### config.mk
export PLATFORM = asap7
export DESIGN_NAME = blinker_pattern
export DESIGN_NICKNAME = d
export VERILOG_FILES = /design/src/rtl/blinker_pkg.sv /design/src/rtl/blinker_step_div.sv /design/src/rtl/blinker_pattern.sv
export SDC_FILE = /design/constraint.sdc
export NUM_CORES = 1
export LEC_CHECK = 0
export BUFFER_PORTS_ARGS = -buffer_cell BUFx2_ASAP7_75t_R
export CAP_MARGIN = 20
export CORE_ASPECT_RATIO = 1.1
export CORE_MARGIN = 2.5
export CORE_UTILIZATION = 55
export CORNER = TC
export DETAILED_ROUTE_END_ITERATION = 10
export GPL_TIMING_DRIVEN = 0
export HOLD_SLACK_MARGIN = 15.0
export PLACE_DENSITY_LB_ADDON = 0.12
export SLEW_MARGIN = 10
export SYNTH_ARGS = -nofsm -noshare
export SYNTH_HDL_FRONTEND = slang
export SYNTH_SLANG_ARGS = --single-unit
### constraint.sdc
# times in ps, capacitances in fF
create_clock -name system1000 -period 355 [get_ports system1000]
set_input_delay 53.25 -clock system1000 [delete_from_list [all_inputs] [get_ports system1000]]
set_output_delay 53.25 -clock system1000 [all_outputs]
set_load 10 [all_outputs]
### src/rtl/blinker_pkg.sv
// Shared types and constants for the LED pattern blinker.
// Mode encoding, FSM states and per-mode start patterns.
package blinker_pkg;

  typedef enum logic [1:0] {
    M_TOGGLE = 2'd0,
    M_ROTATE = 2'd1,
    M_BOUNCE = 2'd2,
    M_COUNT  = 2'd3
  } mode_e;

  typedef enum logic [2:0] {
    S_IDLE     = 3'd0,
    S_TOGGLE   = 3'd1,
    S_ROTATE   = 3'd2,
    S_BOUNCE_L = 3'd3,
    S_BOUNCE_R = 3'd4,
    S_COUNT    = 3'd5
  } state_e;

  localparam int MAX_W = 64;

  localparam logic [MAX_W-1:0] INIT_TOGGLE = '1;
  localparam logic [MAX_W-1:0] INIT_ROTATE = 64'd1;
  localparam logic [MAX_W-1:0] INIT_BOUNCE = 64'd1;
  localparam logic [MAX_W-1:0] INIT_COUNT  = '0;

  // Bounce always starts travelling left.
  function automatic state_e start_state(mode_e m);
    state_e s;
    unique case (m)
      M_TOGGLE: s = S_TOGGLE;
      M_ROTATE: s = S_ROTATE;
      M_BOUNCE: s = S_BOUNCE_L;
      M_COUNT:  s = S_COUNT;
    endcase
    return s;
  endfunction

endpackage

### src/rtl/blinker_step_div.sv
// Step prescaler: divides upstream tick pulses by DIV.
// Emits a registered one-cycle step pulse; cleared while disabled.
module blinker_step_div #(
  parameter int DIV = 10
) (
  input  logic i_clk,
  input  logic i_rst,
  input  logic i_en,
  input  logic i_tick,
  output logic o_step
);

  localparam int CW = (DIV > 1) ? $clog2(DIV) : 1;
  localparam logic [CW-1:0] LAST = CW'(DIV - 1);

  logic [CW-1:0] r_cnt;
  logic          r_step;

  always_ff @(posedge i_clk) begin
    if (i_rst) begin
      r_cnt  <= '0;
      r_step <= 1'b0;
    end else if (!i_en) begin
      r_cnt  <= '0;
      r_step <= 1'b0;
    end else begin
      r_step <= 1'b0;
      if (i_tick) begin
        if (r_cnt == LAST) begin
          r_cnt  <= '0;
          r_step <= 1'b1;
        end else begin
          r_cnt <= r_cnt + CW'(1);
        end
      end
    end
  end

  assign o_step = r_step;

endmodule

### src/rtl/blinker_pattern.sv
// LED pattern generator: toggle, rotate, bounce and count modes.
// Mode changes are buffered and take effect on a pattern step.
module blinker_pattern
  import blinker_pkg::*;
#(
  parameter int WIDTH = 8,
  parameter int DIV   = 10
) (
  input  logic             system1000,
  input  logic             system1000_rst,
  input  logic             tick_i,
  input  logic             en_i,
  input  logic [1:0]       mode_i,
  input  logic             mode_vld_i,
  output logic             mode_rdy_o,
  output logic [1:0]       cur_mode_o,
  output logic             step_o,
  output logic [WIDTH-1:0] led_o
);

  state_e           r_state;
  logic [WIDTH-1:0] r_led;
  mode_e            r_mode;
  logic             r_pv;
  mode_e            r_pm;
  logic             r_rdy;

  state_e           w_state_nxt;
  logic [WIDTH-1:0] w_led_nxt;
  mode_e            w_mode_nxt;
  logic             w_pv_nxt;
  mode_e            w_pm_nxt;

  logic             w_step;
  logic             w_accept;
  mode_e            w_req;
  mode_e            w_load_mode;
  logic [WIDTH-1:0] w_init;

  blinker_step_div #(
    .DIV(DIV)
  ) u_div (
    .i_clk  (system1000),
    .i_rst  (system1000_rst),
    .i_en   (en_i),
    .i_tick (tick_i),
    .o_step (w_step)
  );

  assign w_accept = mode_vld_i & r_rdy;
  assign w_req    = mode_e'(mode_i);

  // Leaving IDLE picks up a same-cycle request; otherwise the pending one.
  always_comb begin
    w_load_mode = r_pm;
    if (r_state == S_IDLE)
      w_load_mode = w_accept ? w_req : r_mode;
  end

  always_comb begin
    w_init = '0;
    unique case (w_load_mode)
      M_TOGGLE: w_init = WIDTH'(INIT_TOGGLE);
      M_ROTATE: w_init = WIDTH'(INIT_ROTATE);
      M_BOUNCE: w_init = WIDTH'(INIT_BOUNCE);
      M_COUNT:  w_init = WIDTH'(INIT_COUNT);
    endcase
  end

  always_ff @(posedge system1000) begin
    if (system1000_rst) begin
      r_state <= S_IDLE;
      r_led   <= '0;
      r_mode  <= M_TOGGLE;
      r_pv    <= 1'b0;
      r_pm    <= M_TOGGLE;
      r_rdy   <= 1'b1;
    end else begin
      r_state <= w_state_nxt;
      r_led   <= w_led_nxt;
      r_mode  <= w_mode_nxt;
      r_pv    <= w_pv_nxt;
      r_pm    <= w_pm_nxt;
      r_rdy   <= ~w_pv_nxt;
    end
  end

  always_comb begin
    w_state_nxt = r_state;
    w_led_nxt   = r_led;
    w_mode_nxt  = r_mode;
    w_pv_nxt    = r_pv;
    w_pm_nxt    = r_pm;

    if (!en_i) begin
      w_state_nxt = S_IDLE;
      w_led_nxt   = '0;
    end else if (r_state == S_IDLE) begin
      w_state_nxt = start_state(w_load_mode);
      w_led_nxt   = w_init;
    end else if (w_step) begin
      if (r_pv) begin
        w_mode_nxt  = r_pm;
        w_pv_nxt    = 1'b0;
        w_state_nxt = start_state(r_pm);
        w_led_nxt   = w_init;
      end else begin
        unique case (r_state)
          S_TOGGLE: w_led_nxt = ~r_led;
          S_ROTATE: w_led_nxt = {r_led[WIDTH-2:0], r_led[WIDTH-1]};
          S_BOUNCE_L: begin
            w_led_nxt = r_led << 1;
            if (r_led[WIDTH-2]) w_state_nxt = S_BOUNCE_R;
          end
          S_BOUNCE_R: begin
            w_led_nxt = r_led >> 1;
            if (r_led[1]) w_state_nxt = S_BOUNCE_L;
          end
          S_COUNT: w_led_nxt = r_led + WIDTH'(1);
          default: w_led_nxt = r_led;
        endcase
      end
    end

    // In IDLE a request is the mode; when running it waits for a step.
    if (w_accept) begin
      if (r_state == S_IDLE) begin
        w_mode_nxt = w_req;
      end else begin
        w_pv_nxt = 1'b1;
        w_pm_nxt = w_req;
      end
    end
  end

  always_comb begin
    mode_rdy_o = r_rdy;
    cur_mode_o = r_mode;
    step_o     = w_step;
    led_o      = r_led;
  end

endmodule

### asap7_excerpts/config.mk
# From asap7/config.mk (excerpt)
# A value set with ?= is a default, which the design's own settings replace.
export DONT_USE_CELLS          = *x1p*_ASAP7* *xp*_ASAP7*
export DONT_USE_CELLS          += SDF* ICG*
export MIN_ROUTING_LAYER       ?= M2
export MIN_CLK_ROUTING_LAYER   ?= M4
export MAX_ROUTING_LAYER       ?= M7
### asap7_excerpts/tech.lef
# From asap7/lef/asap7_tech_1x_201209.lef (excerpt)
LAYER M1
  TYPE ROUTING ;
  DIRECTION VERTICAL ;
  PITCH 0.036 ;
  WIDTH 0.018 ;
END M1
LAYER M2
  TYPE ROUTING ;
  DIRECTION HORIZONTAL ;
  WIDTH 0.018 ;
  PITCH 0.045 0.036 ;
END M2
LAYER M3
  TYPE ROUTING ;
  DIRECTION VERTICAL ;
  PITCH 0.036 ;
  WIDTH 0.018 ;
END M3
LAYER M4
  TYPE ROUTING ;
  DIRECTION HORIZONTAL ;
  PITCH 0.048 ;
  WIDTH 0.024 ;
END M4
LAYER M5
  TYPE ROUTING ;
  DIRECTION VERTICAL ;
  PITCH 0.048 ;
  WIDTH 0.024 ;
END M5
LAYER M6
  TYPE ROUTING ;
  DIRECTION HORIZONTAL ;
  PITCH 0.064 ;
  WIDTH 0.032 ;
END M6
LAYER M7
  TYPE ROUTING ;
  DIRECTION VERTICAL ;
  PITCH 0.064 ;
  WIDTH 0.032 ;
  TYPE ROUTING ;
  DIRECTION VERTICAL ;
END M7
# From asap7/lef/asap7sc7p5t_28_R_1x_220121a.lef (excerpt)
SITE asap7sc7p5t
  CLASS CORE ;
  SIZE 0.054 BY 0.270 ;
END asap7sc7p5t
### asap7_excerpts/setRC.tcl
# From asap7/setRC.tcl (excerpt)
# kohm/um and fF/um, for estimates until the routed wires are extracted.
set_layer_rc -layer M2 -resistance 4.62311E-02 -capacitance 1.84542E-01
set_layer_rc -layer M3 -resistance 3.63251E-02 -capacitance 1.53955E-01
set_layer_rc -layer M4 -resistance 2.03083E-02 -capacitance 1.89434E-01
set_layer_rc -layer M5 -resistance 1.93005E-02 -capacitance 1.71593E-01
set_layer_rc -layer M6 -resistance 1.18619E-02 -capacitance 1.76146E-01
set_layer_rc -layer M7 -resistance 1.25311E-02 -capacitance 1.47030E-01
set_wire_rc -signal -resistance 3.23151E-02 -capacitance 1.73323E-01
set_wire_rc -clock -resistance 5.13971E-02 -capacitance 1.44549E-01
### asap7_excerpts/cells.lib
/* Parts of the Liberty data used for synthesis and timing (excerpt, values as in the source).
   Cells: for some kinds of gate, the type with the most total area after synthesis of run 1. It
   also covers part of the worst setup path after synthesis of run 1. Delay tables are given for
   some arcs of that path, cut to the rows and columns near its slews and loads. All files have the
   units and conditions of the first. Other cells, attributes and tables are omitted. */
/* asap7/lib/NLDM/asap7sc7p5t_AO_RVT_TT_nldm_211120.lib.gz */
library (asap7sc7p5t_AO_RVT_TT_nldm_211120) {
  delay_model : table_lookup;
  capacitive_load_unit (1,ff);
  leakage_power_unit : "1pW";
  time_unit : "1ps";
  voltage_unit : "1V";
  nom_temperature : 25;
  nom_voltage : 0.7;
  operating_conditions (PVT_0P7V_25C) {
    process : 1;
    temperature : 25;
    voltage : 0.7;
  }
  cell (AO21x1_ASAP7_75t_R) {
    area : 0.08748;
    leakage_power () {
      value : 121.333;
    }
    pin (Y) {
      direction : output;
      function : "(A1 * A2) + (B)";
    }
    pin (A1) {
      direction : input;
      capacitance : 0.556025;
    }
    pin (A2) {
      direction : input;
      capacitance : 0.57002;
    }
    pin (B) {
      direction : input;
      capacitance : 0.570737;
    }
  }
}
/* asap7/lib/NLDM/asap7sc7p5t_INVBUF_RVT_TT_nldm_220122.lib.gz */
library (asap7sc7p5t_INVBUF_RVT_TT_nldm_211120) {
  lu_table_template (delay_template_7x7_x1) {
    variable_1 : input_net_transition;
    variable_2 : total_output_net_capacitance;
  }
  cell (INVx1_ASAP7_75t_R) {
    area : 0.04374;
    pin (Y) {
      direction : output;
      function : "!A";
      timing () {
        related_pin : "A";
        timing_sense : negative_unate;
        timing_type : combinational;
        cell_fall (delay_template_7x7_x1) {
          index_1 ("20, 40");
          index_2 ("5.76, 11.52, 23.04");
          values ( \
            "27.697, 46.399, 83.5346", \
            "35.049, 53.655, 90.7296" \
          );
        }
      }
    }
    pin (A) {
      direction : input;
      capacitance : 0.619928;
    }
  }
}
/* asap7/lib/NLDM/asap7sc7p5t_OA_RVT_TT_nldm_211120.lib.gz */
library (asap7sc7p5t_OA_RVT_TT_nldm_211120) {
  lu_table_template (delay_template_7x7_x1) {
    variable_1 : input_net_transition;
    variable_2 : total_output_net_capacitance;
  }
  cell (OA211x2_ASAP7_75t_R) {
    area : 0.11664;
    leakage_power () {
      value : 158.446;
    }
    pin (Y) {
      direction : output;
      function : "(A1 * B * C) + (A2 * B * C)";
      timing () {
        related_pin : "A1";
        timing_sense : positive_unate;
        timing_type : combinational;
        cell_rise (delay_template_7x7_x1) {
          index_1 ("10, 20, 40");
          index_2 ("1.44, 2.88");
          values ( \
            "27.4444, 31.5952", \
            "30.5091, 34.6449", \
            "36.2462, 40.3988" \
          );
        }
      }
    }
    pin (A1) {
      direction : input;
      capacitance : 0.488092;
    }
    pin (A2) {
      direction : input;
      capacitance : 0.516908;
    }
    pin (B) {
      direction : input;
      capacitance : 0.393812;
    }
    pin (C) {
      direction : input;
      capacitance : 0.404454;
    }
  }
}
/* asap7/lib/NLDM/asap7sc7p5t_SEQ_RVT_TT_nldm_220123.lib */
library (asap7sc7p5t_SEQ_RVT_TT_nldm_220123) {
  lu_table_template (delay_template_7x7) {
    variable_1 : input_net_transition;
    variable_2 : total_output_net_capacitance;
  }
  cell (DFFHQNx1_ASAP7_75t_R) {
    area : 0.2916;
    leakage_power () {
      value : 229.737;
    }
    pin (QN) {
      direction : output;
      function : "IQN";
      timing () {
        related_pin : "CLK";
        timing_sense : non_unate;
        timing_type : rising_edge;
        cell_rise (delay_template_7x7) {
          index_1 ("5, 10, 20");
          index_2 ("1.44, 2.88, 5.76");
          values ( \
            "51.7585, 59.6949, 73.0025", \
            "53.4897, 61.4278, 74.7336", \
            "56.7494, 64.6866, 77.9935" \
          );
        }
      }
    }
    pin (CLK) {
      direction : input;
      capacitance : 0.474736;
    }
    pin (D) {
      direction : input;
      capacitance : 0.558822;
    }
    ff (IQN,IQNN) {
      clocked_on : "CLK";
      next_state : "!D";
    }
  }
}
/* asap7/lib/NLDM/asap7sc7p5t_SIMPLE_RVT_TT_nldm_211120.lib.gz */
library (asap7sc7p5t_SIMPLE_RVT_TT_nldm_211120) {
  lu_table_template (delay_template_7x7_x1) {
    variable_1 : input_net_transition;
    variable_2 : total_output_net_capacitance;
  }
  cell (AND2x2_ASAP7_75t_R) {
    area : 0.08748;
    pin (Y) {
      direction : output;
      function : "(A * B)";
      timing () {
        related_pin : "A";
        timing_sense : positive_unate;
        timing_type : combinational;
        cell_fall (delay_template_7x7_x1) {
          index_1 ("40, 80");
          index_2 ("1.44, 2.88, 5.76");
          values ( \
            "32.0602, 35.2617, 40.5906", \
            "42.0096, 45.4473, 51.0381" \
          );
        }
      }
    }
    pin (A) {
      direction : input;
      capacitance : 0.483326;
    }
    pin (B) {
      direction : input;
      capacitance : 0.526322;
    }
  }
  cell (AND3x1_ASAP7_75t_R) {
    area : 0.08748;
    leakage_power () {
      value : 100.76;
    }
    pin (Y) {
      direction : output;
      function : "(A * B * C)";
    }
    pin (A) {
      direction : input;
      capacitance : 0.589755;
    }
    pin (B) {
      direction : input;
      capacitance : 0.553015;
    }
    pin (C) {
      direction : input;
      capacitance : 0.55229;
    }
  }
  cell (NAND2x1_ASAP7_75t_R) {
    area : 0.08748;
    leakage_power () {
      value : 91.2355;
    }
    pin (Y) {
      direction : output;
      function : "(!A) + (!B)";
    }
    pin (A) {
      direction : input;
      capacitance : 0.990183;
    }
    pin (B) {
      direction : input;
      capacitance : 0.990331;
    }
  }
  cell (OR3x1_ASAP7_75t_R) {
    area : 0.08748;
    pin (Y) {
      direction : output;
      function : "(A) + (B) + (C)";
      timing () {
        related_pin : "B";
        timing_sense : positive_unate;
        timing_type : combinational;
        cell_rise (delay_template_7x7_x1) {
          index_1 ("10, 20, 40");
          index_2 ("1.44, 2.88");
          values ( \
            "18.6326, 24.4727", \
            "21.6863, 27.5411", \
            "25.8686, 31.7771" \
          );
        }
      }
    }
    pin (A) {
      direction : input;
      capacitance : 0.591509;
    }
    pin (B) {
      direction : input;
      capacitance : 0.553062;
    }
    pin (C) {
      direction : input;
      capacitance : 0.553348;
    }
  }
}
Cells and area after synthesis of run 1, for the excerpt's cell types --
Instances and area:
- DFFHQNx1 | count 22, area of all instances 6.415 µm²
- OA211x2 | count 21, area of all instances 2.449 µm²
- NAND2x1 | count 26, area of all instances 2.274 µm²
- AO21x1 | count 16, area of all instances 1.400 µm²
- AND3x1 | count 14, area of all instances 1.225 µm²
- INVx1 | count 28, area of all instances 1.225 µm²
- OR3x1 | count 14, area of all instances 1.225 µm²
- AND2x2 | count 12, area of all instances 1.050 µm²
- other types (21) | count 65, area of all instances 7.188 µm²
- all cells | count 218, area of all instances 24.451 µm²

Slew, load and delay along the worst setup path after synthesis of run 1 --
No wires, ideal clock.
Launch: path kind register to register, clock arrival at the launching flip-flop 0.0 ps
Arc by arc:
- DFFHQNx1 | arc CLK to QN, edges rise to rise, slew at the input 0.0 ps, fanout 4, output load 2.34 fF, arc delay 55.0 ps
- INVx1 | arc A to Y, edges rise to fall, slew at the input 32.6 ps, fanout 2, output load 10.47 fF, arc delay 47.6 ps
- AND2x2 | arc A to Y, edges fall to fall, slew at the input 73.0 ps, fanout 6, output load 4.46 fF, arc delay 46.7 ps
- OAI21x1 | arc A2 to Y, edges fall to rise, slew at the input 21.5 ps, fanout 5, output load 3.84 fF, arc delay 27.0 ps
- AND3x1 | arc B to Y, edges rise to rise, slew at the input 55.1 ps, fanout 1, output load 0.54 fF, arc delay 31.5 ps
- OR3x1 | arc B to Y, edges rise to rise, slew at the input 12.3 ps, fanout 5, output load 2.45 fF, arc delay 23.4 ps
- OA211x2 | arc A1 to Y, edges rise to rise, slew at the input 24.8 ps, fanout 1, output load 0.56 fF, arc delay 29.3 ps
End of the path: data arrival time 260.5 ps, required time 334.9 ps, path slack 74.3 ps

==> qor.yml, run 1 <==
outcome: "finished clean"
die_h_um: 12.0
asyncSetResetFlopFracSynth_pct: 0
synthToLayoutAreaGrowth_pct: 12.5
dr_wl_m4_um: 44
skew_ps: 4.79
maxCapViolCount: 0
multi_input_area_sq_um: 15.7
grt_overflow_total: 0
avgSynthCellArea_sq_um: 0.112
cts.repair.resized: 0
finalSetupViolCount: 0
crit_required_ps: 393
yosysWarnings: 1
worstSetupPathType: "flip-flop to flip-flop"
nNetsFinal: 248
die_area_sq_um: 136
hpwl_um: 400
ys_seq_elements: 22
min_period_over_period_pct: 83.1
synthFlopType: "DFFHQNx1"
dr_wl_m3_um: 257
worstHoldStart: "en_i"
tightest_slew_ps: 64.1
vdd_drop_max_v: 0.00344
rows: 25
path_clk_slew_ps: 42
die_w_um: 11.4
instances_no_fill: 290
core_area_sq_um: 42.6
drt_wl_total_um: 503
setup_tns_ps: 0
vias: 1981
postCtsHoldBufs: 0
rr_startpoint: "r_state[1]"
initialDrtViolationCount: 33
synthTopCellsByCount: "INVx1 (28), NAND2x1 (26), DFFHQNx1 (22)"
mappedNetlistArea_sq_um: 24.5
min_period_ps: 295
place_congestion: 0.503
clk_latency_ps: 49
synth_top_area_cell: "DFFHQNx1"
dpl.cell_count: 286
relSlewSlack_pct: 80.0
grt_pass1_wl_um: 815
grt_pass1_vias: 1738
fillers: 269
cts_tree: "built"
drc: 0
end_kind: "flip-flop"
arrival_ps: 333
clockBufferDepth: 2
rsz0062_at_grt: "false"
crit_path_start_kind: "flip-flop"
hold_path_class: "primary input to flip-flop"
cts_buffers: 3
grt_start_max_net_pins: 14
yosysTopAreaCellShare_pct: 26.2
syn_nets: 225
cts.sinks: 22
track_usage_pct: 4.49
ant_nets: 0
regArea_sq_um: 6.42
via_per_inst: 6.83
fin_util_pct: 64.5
ys_top_cells_by_area: "DFFHQNx1 (26%), OA211x2 (10%), NAND2x1 (9.3%)"
ios: 19
cp_max_fo: 8
synthCells: 218
synth_most_common_cell: "INVx1"
ys_types: 29
start_util_pct: 57.3
drt_first_pass_iters: 2
top_layer: "M5"
wl_m2_um: 184
setup.worst_path.start: "r_state[1]"
yosysSeqAreaShare_pct: 26.2
hold_viol: 0
drv_slew: 0
pwr_density_cell_nw_per_um2: 16800
cts-htree-levels: 1
routedWlPerCell_um: 1.73
antenna_cells: 0
io_buffers: 18
p_leak_uw: 0.0246
post_route_cells_drive_above_1_share_pct: 37.9
cts-root-buf: "BUFx2"
post-cts-setup-buffer-count: 0
max_freq_ghz: 3.39
## power by group
part,switching (uW),total [uW],internal [uW]
sequential,18.2,125,107
clock,23.9,33.9,9.99
combinational,174,302,129
total,216,462,246
## per-layer routing
layer | vias up | track usage, %
M1 | 811 | -
M2 | 1052 | 10.4
M3 | 99 | 8.96
M4 | 19 | 1.02
M5 | 0 | 1.14
M6 | 0 | 0
M7 | - | 0
## layout make-up
cell class              count  share of cell area [%]
inverters                  29                    4.66
well taps                  50                    5.30
clock inverters             1                   0.265
multi-input cells         155                    57.2
flip-flops and latches     22                    23.3
plain buffers              12                    3.71
clock buffers               3                   0.795
repair buffers             18                    4.77
## final timing paths
check | end | slack (ps) | depth (start not counted)
max | led_o[7] | 60 | 6
min | u_div.r_cnt[0] | 18 | 2
max reg2reg | led_o[7] | 60 | 6
min reg2reg | u_div.o_step | 69 | 1
## registers in the layout, indices dropped and copies added (netlist names)
| signal | cells |
|---|---|
| cur_mode_o | 2 |
| led_o | 8 |
| mode_rdy_o | 1 |
| r_pm | 2 |
| r_pv | 1 |
| r_state | 3 |
| u_div.o_step | 1 |
| u_div.r_cnt | 4 |
## placed cells by master (no fill, tap or decap), types with 12 or more instances in the layout
master and instances:
BUFx2 31, INVx1 28, NAND2x1 26, DFFHQNx1 22
OA211x2 21, AO21x1 16, OR3x1 14, AND3x1 14
OA21x2 13, AND2x2 12
## through the flow
step / total power (uW) / setup slack (ps) / cell area (sq um) / hold WS, ps
2_1_floorplan: 391 / 74.3 / 24.5 / 55.1
3_3_place_gp: 430 / 64.0 / 27.2 / 70.8
3_5_place_dp: 432 / 63.1 / 27.2 / 71.5
4_1_cts: 463 / 60.7 / 27.5 / 17.6
5_1_grt: 479 / 50.5 / 27.5 / 15.4
6_report: 462 / 60.2 / 27.5 / 18.1
## kinds of logic after synthesis
family / after synthesis / synth area share, %
AO/OA/AOI/OAI: 69 / 31.8
buffers and inverters: 41 / 9.42
flip-flops: 22 / 26.2
AND/OR/NAND/NOR: 82 / 29.9
XOR/XNOR: 4 / 2.62
## critical path, cell delays in order, from the launching register on
cell and delay, ps:
DFFHQNx1 73, INVx1 35, OR3x1 53, OR4x1 42
OA211x2 39, NAND2x1 14, AO32x2 28
No activity file was read; power rests on OpenSTA's default activity.
==> inputs of run 2 (changes only) <==
CORE_UTILIZATION = 53   (was 55)
clock period = 270 ps   (was 355 ps; I/O delays follow)
==> qor.yml, run 2 (same netlist as run 1, synthesis figures left out) <==
placed_area_sq_um: 27.3
grt_overflow_total: 0
post_route_cells_drive_above_1_share_pct: 44.3
setup_slack_ps: -4.54
grt_pass1_wl_um: 816
grt_start_max_net_pins: 14
reg2reg_slack_ps: -5
antenna_cells: 0
maxCapViolCount: 0
final_cell_mix: "BUFx2 (32), INVx1 (25), NAND2x1 (25)"
crit_slowest_cell: "DFFHQNx1"
final_area_sq_um: 28.9
hold_path_class: "primary input to flip-flop"
via_per_inst: 6.79
die_area_sq_um: 139
crit_family: "simple AND/OR/NAND/NOR gates"
min_period_ps: 275
endpoint: "led_o[7]"
drt_first_pass_iters: 4
initialDrtViolationCount: 54
vdd_drop_max_v: 0.00387
crit_buf_inv: 1
crit_required_ps: 311
cts-htree-levels: 1
dpl.cell_count: 286
synthToLayoutAreaGrowth_pct: 18.2
pwr_density_cell_nw_per_um2: 21700
holdWs_ps: 20.3
largest_register_ffs: 8
hold_viol: 0
setup.worst_path.start: "r_state[1]"
vias: 2056
outcome: "complete, but fails checks"
nNetsFinal: 261
min_period_over_period_pct: 102
grt_pass1_vias: 1799
violations: "negative setup slack"
drt_wl_total_um: 517
fin_util_pct: 66.6
p_leak_uw: 0.0272
io_buffers: 18
r2r-end: "led_o[7]"
rr_startpoint: "r_state[1]"
ant_nets: 0
place_congestion: 0.503
cp_max_fo: 8
arrival_ps: 316
fillers: 273
track_usage_pct: 4.37
crit_path_start_kind: "flip-flop"
cts-root-buf: "BUFx2"
routedWlPerCell_um: 1.71
worstSetupPathType: "flip-flop to flip-flop"
tightest_slew_ps: 57.2
clockBufferDepth: 2
instances_no_fill: 303
cts_tree: "built"
end_kind: "flip-flop"
max_freq_ghz: 3.64
die_w_um: 11.5
final_common_cell: "BUFx2"
core_area_sq_um: 43.4
relSlewSlack_pct: 82.1
ios: 19
drv_slew: 0
rsz0062_at_grt: "true"
rows: 25
crit_path_cell_trace: "INVx2 -> OR3x2 -> OR4x1 -> OA211x2 -> NAND2x1 -> AO32x2"
clk_latency_ps: 50
path_clk_slew_ps: 43
worstHoldStart: "en_i"
worstRegToRegCells: 6
cts_buffers: 3
crit_cells: 6
drc: 0
finalSetupViolCount: 5
hpwl_um: 393
slowest_delay_ps: 75
start_util_pct: 56.4
die_h_um: 12.1
skew_ps: 5.15
cts.sinks: 22
run 2: cell count changes in the layout (fill, tap and decap cells not counted), moves of 2 or more:
cell,delta
BUFx3,+11
INVx1,-3
INVx2,+3
OR3x1,-2
OR3x2,+2
run 2: layout make-up:
| type | count | area (sq um) | share of cell area (%) |
|---|---|---|---|
| plain buffers | 11 | 1.04 | 3.58 |
| clock buffers | 3 | 0.219 | 0.757 |
| clock inverters | 1 | 0.0729 | 0.252 |
| inverters | 29 | 1.33 | 4.59 |
| multi-input cells | 155 | 15.9 | 55.0 |
| flip-flops and latches | 22 | 6.42 | 22.2 |
| well taps | 50 | 1.46 | 5.05 |
| repair buffers | 32 | 2.48 | 8.58 |
run 2: routing by layer:
metal / track usage [%] / vias to the layer above / routed length (um)
M2: 8.88 / 1129 / 190
M7: 0 / - / 0
M6: 0 / 0 / 0
M4: 1.52 / 15 / 39
M5: 1.07 / 0 / 15
M3: 9.47 / 75 / 271
M1: - / 837 / -
run 2: what timing repair did:
action	4_1_cts	5_1_grt
gates resized for setup	5	2
pin swaps	4	3
hold endpoints to repair	3	3
endpoints found under the setup margin	11	9
setup buffers	3	7
hold buffers	2	2
run 2: report_power, final:
group	internal [uW]	switching [uW]	total, uW
Combinational	181	234	416
Clock	13.2	32.8	46.0
Sequential	141	24.3	165
run 2: worst min-delay path by stage:
stage | to | slack [ps] | cells past startpoint
after CTS | r_pm[0] | 16 | 2
after global routing | u_div.r_cnt[0] | 19 | 3
after floorplan | u_div.r_cnt[0] | 42 | 1
after global placement | u_div.r_cnt[0] | 66 | 2
after detailed placement | u_div.r_cnt[0] | 67 | 2
final | u_div.r_cnt[0] | 20 | 3
run 2: worst reg2reg max path, delay by kind of cell (launching register included):
kind                   cells  stage delay (ps)
AO/OA/AOI/OAI              2               64
flip-flops                 1               75
buffers and inverters      1               24
AND/OR/NAND/NOR            3              102
run 2: stage by stage:
stage,total power (uW),setup slack [ps],setup TNS (ps)
CTS,618,-5.96,-6.69
global route,649,-11.4,-45.7
global placement,568,-16.0,-132
floorplan,516,-0.906,-0.906
finish,627,-4.54,-13.9
detailed placement,570,-17.2,-149
==> inputs of run 3 (changes only) <==
CORE_MARGIN = 1   (was 2.5)
==> qor.yml, run 3 (same netlist as run 1, synthesis figures left out) <==
post_route_cells_drive_above_1_share_pct: 46.0
grt_pass1_wl_um: 819
p_leak_uw: 0.0285
wl_m2_um: 193
max_freq_ghz: 3.75
rsz0062_at_grt: "true"
setup_slack_ps: 3.69
drt_first_pass_iters: 4
track_usage_pct: 8.05
fin_util_pct: 65.6
drt_wl_total_um: 519
ios: 19
cts_buffers: 3
final_common_cell: "BUFx2"
reg2reg_slack_ps: 4
tightest_slew_ps: 60.2
finalSetupViolCount: 0
hold-path-endpoint: "r_pm[0]"
pwr_density_cell_nw_per_um2: 21900
grt_overflow_total: 0
clockBufferDepth: 2
worstHoldStart: "mode_i[0]"
cts-htree-levels: 1
final_cell_mix: "BUFx2 (29), NAND2x1 (26), INVx1 (24)"
rows: 26
largest_register_ffs: 8
instances_no_fill: 313
vdd_drop_max_v: 0.00494
maxCapViolCount: 0
end_kind: "flip-flop"
pre_cts_ws_ps: -16.6
cts.sinks: 22
crit_required_ps: 308
crit_path_start_kind: "flip-flop"
routedWlPerCell_um: 1.66
clk_latency_ps: 50
initialDrtViolationCount: 59
min_period_over_period_pct: 98.6
antenna_cells: 0
hold_path_class: "primary input to flip-flop"
synthToLayoutAreaGrowth_pct: 21.0
hold_viol: 0
drc: 0
dr_wl_m3_um: 281
drv_slew: 0
cp_max_fo: 4
cts_tree: "built"
ant_nets: 0
relSlewSlack_pct: 81.2
vias: 2087
path_clk_slew_ps: 42
rr_startpoint: "r_state[2]"
whs_path_depth: 2
hpwl_um: 369
worstRegToRegCells: 6
outcome: "finished clean"
die_area_sq_um: 77.3
cts-root-buf: "BUFx2"
nNetsFinal: 269
grt_start_max_net_pins: 14
arrival_ps: 304
multi_input_area_sq_um: 15.8
fillers: 246
io_buffers: 18
worstSetupPathType: "flip-flop to flip-flop"
min_period_ps: 266
dr_wl_m4_um: 39
skew_ps: 4.84
start_util_pct: 54.2
regArea_sq_um: 6.43
place_congestion: 0.528
r2r-end: "led_o[7]"
dpl.cell_count: 288
die_h_um: 9.12
via_per_inst: 6.67
die_w_um: 8.48
core_area_sq_um: 45.1
grt_pass1_vias: 1875
-- run 3: cell count changes in the layout (fill, tap and decap cells not counted), sizes merged --
cell | previous run | this run
BUF | 46 | 54
-- run 3: final cells by class --
class,instances,share of cell area [%]
Multi-Input combinational cell,155,53.4
Sequential cell,22,21.7
Timing Repair Buffer,42,11.4
Tap cell,52,5.12
Inverter,29,4.53
Buffer,9,2.81
Clock buffer,3,0.739
Clock inverter,1,0.246
-- run 3: layer usage --
metal / share of wire (%) / global-route usage [%]
M7: 0 / 0
M6: 0 / 0
M5: 0.96 / 1.46
M4: 7.5 / 1.50
M3: 54 / 17.2
M2: 37 / 18.6
-- run 3: where the power goes --
group / total, uW / switching [uW] / internal [uW] / leakage, uW
sequential: 165 / 23.6 / 141 / 0.00495
clock: 45.8 / 32.6 / 13.2 / 0.000281
combinational: 439 / 240 / 199 / 0.0233
total: 649 / 296 / 353 / 0.0285
-- run 3: how the worst max path moves through the flow --
stage | slack, ps | from | endpoint | depth (start not counted)
after floorplan | -0.9 | led_o[4] | led_o[7] | 7
final | 4 | r_state[2] | led_o[7] | 6
after global routing | -1 | led_o[0] | led_o[7] | 6
after CTS | -3 | led_o[2] | led_o[7] | 7
after global placement | -17 | r_state[2] | led_o[4] | 7
after detailed placement | -17 | r_state[2] | led_o[5] | 7
-- run 3: worst max-delay path: stages, from the launching register on --
cell and delay, ps:
DFFHQNx1 72, BUFx3 29, OR3x2 38, OR4x1 39, OA211x2 37, NAND2x1 11, AO32x2 28
-- run 3: timing repair --
action / 4_1_cts / 5_1_grt
gates cloned: 0 / 1
resized for setup: 5 / 5
setup buffers: 8 / 13
setup endpoints to repair: 11 / 8
hold endpoints to repair: 3 / 0
hold buffers: 2 / 0
pin swaps: 3 / 8
-- run 3: through the flow --
step / area (sq um) / TNS, ps / hold WS, ps / power, uW
after global placement: 27.3 / -131 / 67.5 / 567
final: 29.6 / 0 / 18.7 / 649
after floorplan: 24.5 / -0.906 / 42.4 / 516
after CTS: 28.6 / -3.12 / 18.4 / 621
after detailed placement: 27.3 / -138 / 68.1 / 567
after global routing: 29.6 / -1.64 / 16.6 / 671
